$ cat src/rtl/snes_controller_poller_if.sv
// snes_controller_poller_if: pad-side bus of the SNES poller (start/data in, latch/clock/frame out)
interface snes_controller_poller_if #(parameter int NUM_BITS = 16);
  logic                start;
  logic                data_in;
  logic                latch_out;
  logic                clk_out;
  logic [NUM_BITS-1:0] frame;
  logic                frame_valid;
  logic                busy;
  modport master (input start, data_in, output latch_out, clk_out, frame, frame_valid, busy);
  modport slave (output start, data_in, input latch_out, clk_out, frame, frame_valid, busy);
endinterface

$ cat src/rtl/snes_controller_poller.sv
// snes_controller_poller: console-side (S)NES pad poller producing one NUM_BITS frame per start
// Ports: clk, rst (sync, active high); bus.master carries start, data_in (async pad data),
// latch_out, clk_out (idles high), frame (first bit in MSB), frame_valid (1-cycle pulse), busy.
module snes_controller_poller #(
  parameter int NUM_BITS     = 16,
  parameter int CLK_DIV      = 300,
  parameter int LATCH_CYCLES = 600
) (
  input logic                        clk,
  input logic                        rst,
  snes_controller_poller_if.master   bus
);
  localparam int CMAX = LATCH_CYCLES > CLK_DIV ? LATCH_CYCLES : CLK_DIV;
  localparam int CW   = $clog2(CMAX + 1);
  localparam int BW   = $clog2(NUM_BITS + 1);
  typedef enum logic [2:0] {IDLE, LATCH, GAP, CLK_LOW, CLK_HIGH, DONE} state_t;
  state_t              r_state;
  logic [CW-1:0]       r_cnt;
  logic [BW-1:0]       r_bit;
  logic [NUM_BITS-1:0] r_shift;
  logic [NUM_BITS-1:0] r_frame;
  logic [1:0]          r_sync;
  logic                r_latch;
  logic                r_clk;
  logic                r_valid;
  logic                r_busy;
  logic                w_lat_end;
  logic                w_div_end;
  logic                w_last_bit;
  assign w_lat_end  = r_cnt == CW'(LATCH_CYCLES - 1);
  assign w_div_end  = r_cnt == CW'(CLK_DIV - 1);
  assign w_last_bit = r_bit == BW'(NUM_BITS - 1);
  always_ff @(posedge clk) begin
    if (rst) begin
      r_state <= IDLE;
      r_cnt   <= '0;
      r_bit   <= '0;
      r_shift <= '1;
      r_frame <= '1;
      r_sync  <= 2'b11;
      r_latch <= 1'b0;
      r_clk   <= 1'b1;
      r_valid <= 1'b0;
      r_busy  <= 1'b0;
    end else begin
      r_sync  <= {r_sync[0], bus.data_in};
      r_valid <= 1'b0;
      r_cnt   <= r_cnt + 1'b1;
      case (r_state)
        IDLE: begin
          r_cnt <= '0;
          if (bus.start) begin
            r_state <= LATCH;
            r_latch <= 1'b1;
            r_busy  <= 1'b1;
            r_bit   <= '0;
          end
        end
        LATCH: if (w_lat_end) begin
          r_state <= GAP;
          r_latch <= 1'b0;
          r_cnt   <= '0;
        end
        GAP: if (w_div_end) begin
          r_state <= CLK_LOW;
          r_clk   <= 1'b0;
          r_cnt   <= '0;
        end
        // sample on the last low cycle, just before the pad sees the rising edge
        CLK_LOW: if (w_div_end) begin
          r_state <= CLK_HIGH;
          r_clk   <= 1'b1;
          r_cnt   <= '0;
          r_shift <= {r_shift[NUM_BITS-2:0], r_sync[1]};
        end
        CLK_HIGH: if (w_div_end) begin
          r_cnt <= '0;
          r_bit <= r_bit + 1'b1;
          if (w_last_bit) begin
            r_state <= DONE;
            r_frame <= r_shift;
            r_valid <= 1'b1;
          end else begin
            r_state <= CLK_LOW;
            r_clk   <= 1'b0;
          end
        end
        DONE: begin
          r_state <= IDLE;
          r_busy  <= 1'b0;
          r_cnt   <= '0;
        end
        default: r_state <= IDLE;
      endcase
    end
  end
  assign bus.latch_out   = r_latch;
  assign bus.clk_out     = r_clk;
  assign bus.frame       = r_frame;
  assign bus.frame_valid = r_valid;
  assign bus.busy        = r_busy;
endmodule
$ cat src/flat_wrapper.sv
// flat-port wrapper written by rule: the top's interface ports become plain ports
module snes_controller_poller_flat 
#(
  parameter int NUM_BITS     = 16,
  parameter int CLK_DIV      = 300,
  parameter int LATCH_CYCLES = 600
)
  (clk, rst, bus_start, bus_data_in, bus_latch_out, bus_clk_out, bus_frame, bus_frame_valid, bus_busy);
  snes_controller_poller_if #(.NUM_BITS(NUM_BITS)) bus_i ();
  input logic clk;
  input logic rst;
  input wire logic [$bits(bus_i.start)-1:0] bus_start;
  input wire logic [$bits(bus_i.data_in)-1:0] bus_data_in;
  output wire logic [$bits(bus_i.latch_out)-1:0] bus_latch_out;
  output wire logic [$bits(bus_i.clk_out)-1:0] bus_clk_out;
  output wire logic [$bits(bus_i.frame)-1:0] bus_frame;
  output wire logic [$bits(bus_i.frame_valid)-1:0] bus_frame_valid;
  output wire logic [$bits(bus_i.busy)-1:0] bus_busy;
  assign bus_i.start = bus_start;
  assign bus_i.data_in = bus_data_in;
  assign bus_latch_out = bus_i.latch_out;
  assign bus_clk_out = bus_i.clk_out;
  assign bus_frame = bus_i.frame;
  assign bus_frame_valid = bus_i.frame_valid;
  assign bus_busy = bus_i.busy;
  snes_controller_poller #(.NUM_BITS(NUM_BITS), .CLK_DIV(CLK_DIV), .LATCH_CYCLES(LATCH_CYCLES)) u_core (.clk(clk), .rst(rst), .bus(bus_i));
endmodule
$ cat config.mk
export PLATFORM = ihp-sg13g2
export DESIGN_NAME = snes_controller_poller_flat
export DESIGN_NICKNAME = d
export VERILOG_FILES = /design/src/rtl/snes_controller_poller_if.sv /design/src/rtl/snes_controller_poller.sv /design/src/flat_wrapper.sv
export SDC_FILE = /design/constraint.sdc
export NUM_CORES = 1
export LEC_CHECK = 0
export ABC_AREA = 1
export BUFFER_PORTS_ARGS = -buffer_cell sg13g2_buf_2
export CORE_ASPECT_RATIO = 0.7
export CORE_MARGIN = 22
export CORE_UTILIZATION = 60
export CTS_CLUSTER_DIAMETER = 60
export DETAILED_ROUTE_END_ITERATION = 8
export PLACE_DENSITY_LB_ADDON = 0.15
export SYNTH_ARGS = -nofsm -noshare
export SYNTH_HDL_FRONTEND = slang
export SYNTH_SLANG_ARGS = --single-unit
export TNS_END_PERCENT = 50
$ cat constraint.sdc
create_clock -name clk -period 1.9 [get_ports clk]
set_input_delay 0.19 -clock clk [delete_from_list [all_inputs] [get_ports clk]]
set_output_delay 0.19 -clock clk [all_outputs]
set_load 0.01 [all_outputs]
==> results.yml, run 1 <==
setup_path:
  reg2reg_from: "u_core.r_state[1]"
  worst_path_most_repeated_cell: "buf_1"
  path_max_fanout: 8
  crit_buf_inv: 4
  slowest_delay_ns: 0.26
  critical_path_required_ns: 1.99
  path_cells: "inv_1, nor3_1, nand2_1, inv_2, buf_1, buf_1, a21oi_1, o21ai_1"
  end_kind: "flop"
  worstPathArrival_ns: 1.52
  critPathLaunchType: "flop"
  reg2regPathDepth: 8
  path_class: "reg -> reg"
  r2r_setup_slack_ns: 0.47
  reg2reg_to: "u_core.r_shift[5]"
  critPathTopFamily: "buffers and inverters"
  slowest_stage: "dfrbpq_1"
cells_and_area:
  num_antenna_cells: 0
  layout-drive-gt1-share: 0.137
  layout-area-overhead-vs-synth_pct: 15.2
  layout.cells.non_filler: 393
  fin_nets: 399
place:
  place_hpwl_um: 5900
  placed_cells: 384
  gp_congestion: 0.480
  numPortBuffers: 23
synth:
  synth_flop_cell: "dfrbpq_1"
  yosysSeqAreaShare: 0.572
  synth_mux_area_frac: 0
  synth.cell_area_sq_um: 4790
  synth_compound_area_frac: 0.0946
  synth_xor_area_frac: 0.00908
  synth-seq-cells: 56
  ys_warn_count: 1
  yosys.area_share.simple: 0.256
  ys_types: 22
  synth.avg_cell_area_sq_um: 15.9
  synth_comb_area_leader: "simple AND/OR/NAND/NOR gates"
  syn-instance-count: 302
floorplan:
  fp.dieW_um: 151
  dieArea_sq_um: 17900
  start_util: 0.626
  io_pins: 24
  core-area_sq_um: 7650
  taps: 0
  rows: 19
  die_h_um: 119
routing:
  drt_first_pass_iters: 4
  drc: 0
  ant_nets: 0
  routed_wl_um: 7590
  wl_per_cell_um: 19.3
  vias: 2108
  drt_iter0_drc: 94
  viasPerCell: 5.36
sta:
  min_period_over_period: 0.751
  clock_skew_ns: 0.00750
  rsz0062_at_grt: "no"
  tns_ns: 0
  finalMaxSlewViolations: 0
  drv_fanout: 0
  max_slew_margin: 0.905
  timing.final.crit_period_ns: 1.43
  finalSetupViolCount: 0
  max_slew.worst_pin.slew_ns: 0.238
  final-hold-violation-count: 0
  clock.fmax_mhz: 701
cts:
  cts_root_buf: "buf_4"
  numCtsBuffers: 9
  cts_tree: "done"
  hold_buffers: 0
  clk_pin_slew_worst_paths_ns: 0.05
  h-tree-depth: 3
  post_cts_resized: 0
  cts_setup_buffers: 0
  ctsLongestPathBuffers: 2
  clock-sinks: 56
  clock_latency_ns: 0.23
global_routing:
  antenna_found_initial: 0
  grt_pass1_vias: 2182
  grt_start_max_net_pins: 9
  grt_pass1_wl_um: 12200
  grt_util_all_layers: 0.0608
  grt-ovfl-total: 0
worst_hold_path:
  hp-start: "bus_data_in"
  hold_depth: 2
  worstHoldEndpoint: "u_core.r_sync[0]"
  min_path_type: "in -> reg"
power:
  irDropWorstVdd_mv: 3.60
  pwr_density_cell_nw_per_um2: 435
  leakage_nw: 159
job:
  drv_cap: 0
status:
  status: "finished, final reports clean"
-- registers in the layout, indices dropped and copies added, names as in the netlist --
name and cells:
u_core.bus.frame 16, u_core.r_shift 16, u_core.r_cnt 10, u_core.r_bit 5, u_core.r_state 3, u_core.r_sync 2
u_core.bus.busy 1, u_core.bus.clk_out 1, u_core.bus.frame_valid 1, u_core.bus.latch_out 1
-- report_power, final --
part | total [W] | switching, W | internal [W]
combinational | 0.000377 | 0.000254 | 0.000123
clock | 0.000401 | 0.000226 | 0.000175
sequential | 0.00162 | 0.0000460 | 0.00158
total | 0.00240 | 0.000527 | 0.00187
-- cell families (layout without fill, tap and decap cells) --
| logic type | Yosys count | in the layout |
|---|---|---|
| compound gates | 50 | 50 |
| xor+xnor | 3 | 3 |
| buf+inv | 47 | 83 |
| flops | 56 | 56 |
| other cells | 1 | 56 |
| simple gates | 145 | 145 |
-- synth_stat cells, types with 6 or more instances --
master    count  share of area
nand2_1      57          0.086
buf_1         6         0.0091
a21oi_1      26          0.049
nor2b_1       6          0.011
nand2_2      13          0.030
dfrbpq_1     56           0.57
nor2_1       23          0.035
inv_1        33          0.037
nand3_1      28          0.053
nor3_1        7          0.013
o21ai_1      24          0.045
-- cell type report --
cell class | count | area, sq um
clock buffer | 9 | 131
fill | 369 | 2130
inverter | 36 | 201
multi-input combinational | 198 | 1720
sequential | 56 | 2740
tie | 56 | 406
timing repair buffer | 38 | 318
-- worst max-delay path by stage --
stage / cells past startpoint / endpoint / slack [ns] / startpoint
6_report: 8 / u_core.r_shift[5] / 0.47 / u_core.r_state[1]
5_1_grt: 11 / u_core.r_shift[5] / 0.31 / u_core.r_cnt[9]
3_5_place_dp: 10 / u_core.r_shift[4] / 0.54 / u_core.r_cnt[0]
3_3_place_gp: 8 / u_core.bus.frame[10] / 0.59 / u_core.r_state[2]
2_1_floorplan: 8 / u_core.bus.frame[10] / 0.85 / u_core.r_state[2]
4_1_cts: 10 / u_core.r_shift[5] / 0.48 / u_core.r_cnt[0]
-- cell usage in the layout (no fill, tap or decap) --
cell type | synthesis | routed
and2_1 | 1 | 1
nor2b_1 | 6 | 6
nor2_1 | 23 | 23
nand2_2 | 13 | 13
a21oi_1 | 26 | 26
nand2b_1 | 2 | 2
nor2b_2 | 1 | 1
nor3_1 | 7 | 7
dfrbpq_1 | 56 | 56
inv_1 | 33 | 33
inv_2 | 3 | 3
nand2_1 | 57 | 57
buf_2 | 3 | 23
buf_4 | 0 | 9
nor2_2 | 2 | 2
nor4_1 | 2 | 2
nor3_2 | 3 | 3
buf_1 | 6 | 15
tiehi | 1 | 56
nand3_1 | 28 | 28
o21ai_1 | 24 | 24
xnor2_1 | 3 | 3
-- routing by layer --
layer   wire [um]  part of all wire  global-route usage  up-vias
Metal5         25            0.0033                   0        -
Metal4        222             0.029                   0        3
Metal3       3600              0.47               0.105       49
Metal2       3740              0.49               0.142      918
Metal1          -                 -                   -     1138
-- through the flow --
step / total power [W] / setup slack [ns] / instance area (sq um) / util / hold slack, ns
after detailed placement: 0.00201 / 0.535 / 5390 / 0.705 / 0.257
after floorplan: 0.00191 / 0.852 / 5190 / - / 0.253
after global routing: 0.00250 / 0.309 / 5520 / 0.722 / 0.105
final: 0.00240 / 0.473 / 5520 / 0.722 / 0.121
after CTS: 0.00241 / 0.483 / 5520 / 0.722 / 0.109
after global placement: 0.00200 / 0.592 / 5390 / 0.705 / 0.254
Power figures use the tool's default switching activity.
==> run 2, diff against run 1 <==
--- a/config.mk
+++ b/config.mk
@@ -9,7 +9,7 @@
 export BUFFER_PORTS_ARGS = -buffer_cell sg13g2_buf_2
 export CORE_ASPECT_RATIO = 0.7
 export CORE_MARGIN = 22
-export CORE_UTILIZATION = 60
+export CORE_UTILIZATION = 53
 export CTS_CLUSTER_DIAMETER = 60
 export DETAILED_ROUTE_END_ITERATION = 8
 export PLACE_DENSITY_LB_ADDON = 0.15
==> constraint.sdc (replaced) <==
create_clock -name clk -period 1.2 [get_ports clk]
set_input_delay 0.12 -clock clk [delete_from_list [all_inputs] [get_ports clk]]
set_output_delay 0.12 -clock clk [all_outputs]
set_load 0.01 [all_outputs]
==> run 2 against run 1 <==
Compared with the run above: non-clock buffer count is 18 higher; fmax grew 28%; final area up 4.9%; critical path depth rose by 1; largest power group unchanged; hold slack worse by 0.074 ns; die area is 8.7% higher; first-iteration DRC count is 37% lower; power increased by 60%; critical path type unchanged; sequential power is 59% higher.
==> results.yml, run 2 (synthesis results as in run 1) <==
place:
  place_hpwl_um: 5930
  gp_congestion: 0.486
  place_ws_ns: 0.0340
  numPortBuffers: 23
cells_and_area:
  fin_nets: 417
  final_cell_mix: "tiehi, nand2_1, dfrbpq_1, inv_1, nand3_1"
  layout-area-overhead-vs-synth_pct: 20.9
  mostFrequentLayoutCell: "tiehi"
  fillCellCount: 459
  num_antenna_cells: 0
  layout-drive-gt1-share: 0.195
global_routing:
  grt_pass1_vias: 2217
  antenna_found_initial: 0
  grt_start_max_net_pins: 9
  grt_pass1_wl_um: 12400
  grt-ovfl-total: 0
  grt_util_all_layers: 0.0557
setup_path:
  critPathLaunch: "u_core.r_cnt[5]"
  critical_path_required_ns: 1.31
  r2r_setup_slack_ns: 0.08
  setup.worst_path.end: "u_core.bus.frame[9]"
  path_class: "reg -> reg"
  end_kind: "flop"
  reg2regPathDepth: 9
  critPathLaunchType: "flop"
  worstPathArrival_ns: 1.22
  reg2reg_to: "u_core.bus.frame[9]"
  reg2reg_from: "u_core.r_cnt[5]"
  path_max_fanout: 8
floorplan:
  die_h_um: 124
  start_util: 0.560
  rows: 20
  dieArea_sq_um: 19500
  core-area_sq_um: 8560
  taps: 0
  fp.dieW_um: 158
  io_pins: 24
cts:
  cts_root_buf: "buf_4"
  numCtsBuffers: 9
  clock_latency_ns: 0.23
  clock-sinks: 56
  clk_pin_slew_worst_paths_ns: 0.05
  cts_tree: "done"
  h-tree-depth: 3
  hold_buffers: 0
  ctsLongestPathBuffers: 2
sta:
  max_slew_margin: 0.915
  clock_skew_ns: 0.00381
  clock.fmax_mhz: 895
  worst_slack_ns: 0.0830
  final-hold-violation-count: 0
  finalSetupViolCount: 0
  timing.final.crit_period_ns: 1.12
  min_period_over_period: 0.931
  max_slew.worst_pin.slew_ns: 0.214
  tns_ns: 0
  finalMaxSlewViolations: 0
  drv_fanout: 0
routing:
  drc: 0
  drt_first_pass_iters: 4
  top_layer: "Metal4"
  routed_wl_um: 7420
  vias: 2084
  wl_metal2_um: 3750
  metal4_length_um: 78
  wl_per_cell_um: 18.0
  dr_wl_metal3_um: 3590
  ant_nets: 0
  viasPerCell: 5.07
  drt_iter0_drc: 59
power:
  irDropWorstVdd_mv: 7.86
  leakage_nw: 196
  pwr_density_cell_nw_per_um2: 663
worst_hold_path:
  min_path_type: "in -> reg"
job:
  drv_cap: 0
status:
  status: "finished, final reports clean"
-- run 2: changes by cell type in the layout (fill, tap and decap cells not counted), sizes merged --
cell	previous run	this run
buf	47	65
-- run 2: how the worst min path moves through the flow --
| stage | cells past startpoint | slack, ns | from | to |
|---|---|---|---|---|
| global placement | 1 | 0.25 | u_core.r_sync[0] | u_core.r_sync[1] |
| CTS | 2 | 0.03 | bus_data_in | u_core.r_sync[0] |
| global route | 2 | 0.02 | bus_data_in | u_core.r_sync[0] |
| detailed placement | 1 | 0.26 | u_core.r_sync[0] | u_core.r_sync[1] |
| finish | 2 | 0.05 | bus_data_in | u_core.r_sync[0] |
| floorplan | 1 | 0.22 | bus_data_in | u_core.r_sync[0] |
-- run 2: report_power, final --
part	internal, W	switching (W)
registers	0.00250	0.0000717
clock network	0.000277	0.000364
logic	0.000223	0.000400
total	0.00300	0.000835
-- run 2: worst max-delay path, stage by stage, from the launching register on --
cell	delay, ns
dfrbpq_1	0.22
nand2_1	0.07
nor2_1	0.07
nand3_1	0.14
inv_2	0.09
nand2_2	0.08
nor2_2	0.11
buf_8	0.11
nand2_1	0.05
nand3_1	0.05
-- run 2: cell type report --
type	count	area, sq um	share of cell area
Tie cell	56	406	0.0702
Sequential cell	56	2750	0.475
Timing Repair Buffer	56	544	0.0940
Inverter	36	207	0.0357
Multi-Input combinational cell	198	1750	0.303
Clock buffer	9	131	0.0225
-- run 2: per-stage QoR --
stage	power, W	hold slack, ns	instance area (sq um)	utilization	instances
floorplan	0.00302	0.217	5190	-	357
global placement	0.00317	0.255	5560	0.650	399
detailed placement	0.00319	0.261	5560	0.650	399
CTS	0.00383	0.0327	5690	0.665	408
global route	0.00403	0.0163	5790	0.676	411
finish	0.00384	0.0465	5790	0.676	411
-- run 2: layer usage --
metal   global-route usage  vias to the layer above
Metal5                   0                        -
Metal2               0.122                      888
Metal4                   0                        0
Metal1                   -                     1180
Metal3               0.103                       16
-- run 2: timing repair --
| action | 4_1_cts | 5_1_grt |
|---|---|---|
| hold endpoints to repair | 0 | 0 |
| setup buffers | 0 | 3 |
| setup endpoints to repair | 0 | 42 |
| gates resized for setup | 0 | 23 |
==> run 3, diff against run 2 <==
--- a/config.mk
+++ b/config.mk
@@ -12,6 +12,7 @@
 export CORE_UTILIZATION = 53
 export CTS_CLUSTER_DIAMETER = 60
 export DETAILED_ROUTE_END_ITERATION = 8
+export MAX_ROUTING_LAYER = Metal4
 export PLACE_DENSITY_LB_ADDON = 0.15
 export SYNTH_ARGS = -nofsm -noshare
 export SYNTH_HDL_FRONTEND = slang
==> run 3 against run 2 <==
Compared with the run above: fmax increased by 1.0%; power about the same; largest power group unchanged; hold slack about the same; global-route usage increased by 2.1 points; combinational power about the same; critical path depth unchanged; sequential share of layout area unchanged; die area unchanged; final cell count unchanged; via count unchanged; highest routed layer unchanged; clock skew about the same.
==> results.yml, run 3 (synthesis results as in run 1) <==
global_routing:
  use_metal4: 0
  global_route.peak_usage_layer: "Metal2"
  use_metal2: 0.122
  antenna_found_initial: 0
  grt_util_all_layers: 0.0770
  use_metal3: 0.103
  grt-ovfl-total: 0
  grt_pass1_vias: 2226
  grt_start_max_net_pins: 9
  grt_pass1_wl_um: 12500
routing:
  drc: 0
  wl_per_cell_um: 18.0
  vias: 2084
  viasPerCell: 5.07
  drt_iter0_drc: 60
  ant_nets: 0
  routed_wl_um: 7400
  drt_first_pass_iters: 4
floorplan:
  dieArea_sq_um: 19500
  taps: 0
  rows: 20
  fp.dieW_um: 158
  die_h_um: 124
  io_pins: 24
  start_util: 0.560
  core-area_sq_um: 8560
setup_path:
  path_class: "reg -> reg"
  worstPathArrival_ns: 1.21
  critPathLaunchType: "flop"
  path_max_fanout: 8
  end_kind: "flop"
  critical_path_required_ns: 1.31
cells_and_area:
  layout-area-overhead-vs-synth_pct: 20.9
  fin_nets: 417
  fillCellCount: 459
  final_cell_mix: "tiehi, nand2_1, dfrbpq_1, inv_1, nand3_1"
  layout-drive-gt1-share: 0.195
  final_util: 0.676
  mostFrequentLayoutCell: "tiehi"
  num_antenna_cells: 0
sta:
  min_period_over_period: 0.922
  timing.final.crit_period_ns: 1.11
  clock_skew_ns: 0.00388
  final-hold-violation-count: 0
  clock.fmax_mhz: 904
  tns_ns: 0
  drv_fanout: 0
  finalSetupViolCount: 0
  max_slew.worst_pin.slew_ns: 0.214
  max_slew_margin: 0.915
  finalMaxSlewViolations: 0
cts:
  cts_root_buf: "buf_4"
  clk_pin_slew_worst_paths_ns: 0.05
  clock_latency_ns: 0.23
  hold_buffers: 0
  h-tree-depth: 3
  cts_tree: "done"
  ctsLongestPathBuffers: 2
  numCtsBuffers: 9
  clock-sinks: 56
place:
  place_hpwl_um: 5930
  gp_congestion: 0.597
  numPortBuffers: 23
power:
  leakage_nw: 196
  irDropWorstVdd_mv: 7.85
  pwr_density_cell_nw_per_um2: 663
job:
  drv_cap: 0
worst_hold_path:
  min_path_type: "in -> reg"
status:
  status: "finished, final reports clean"
run 3: what timing repair did:
item | CTS | global route
gates resized for setup | 0 | 23
setup buffers | 0 | 3
setup endpoints to repair | 0 | 42
run 3: layout make-up:
cell class,count,area (sq um),area share
Tie cell,56,406,0.0702
Multi-Input combinational cell,198,1750,0.303
Inverter,36,207,0.0357
Sequential cell,56,2750,0.475
Clock buffer,9,131,0.0225
Timing Repair Buffer,56,544,0.0940
run 3: power by group:
group,internal [W],total [W],switching [W]
combinational,0.000223,0.000623,0.000399
sequential,0.00250,0.00258,0.0000723
clock,0.000276,0.000639,0.000363
run 3: worst paths after layout:
kind	start	to	slack (ns)	depth (start not counted)
worst max-delay path	u_core.r_cnt[5]	u_core.bus.frame[9]	0.09	9
worst min-delay path	bus_data_in	u_core.r_sync[0]	0.05	2
worst max register to register	u_core.r_cnt[5]	u_core.bus.frame[9]	0.09	9
worst min register to register	u_core.r_sync[0]	u_core.r_sync[1]	0.27	1
run 3: metrics by stage:
step	instances	total power, W	setup WS, ns	cell area (sq um)	hold slack (ns)
global placement	399	0.00317	0.0754	5560	0.255
CTS	408	0.00383	0.0120	5690	0.0327
finish	411	0.00384	0.0940	5790	0.0461
detailed placement	399	0.00319	0.0340	5560	0.261
floorplan	357	0.00302	0.152	5190	0.217
global route	411	0.00403	-0.0111	5790	0.0164
run 3: critical path: stages (launching register included):
cell and delay, ns:
dfrbpq_1 0.22, nand2_1 0.07, nor2_1 0.07, nand3_1 0.13
inv_2 0.09, nand2_2 0.08, nor2_2 0.11, buf_8 0.11
nand2_1 0.05, nand3_1 0.05
run 3: layer usage:
| layer | share of wire | vias up | wire (um) |
|---|---|---|---|
| Metal5 | 0 | - | 0 |
| Metal4 | 0.0093 | 0 | 69 |
| Metal3 | 0.49 | 19 | 3590 |
| Metal2 | 0.50 | 886 | 3740 |
| Metal1 | - | 1179 | - |
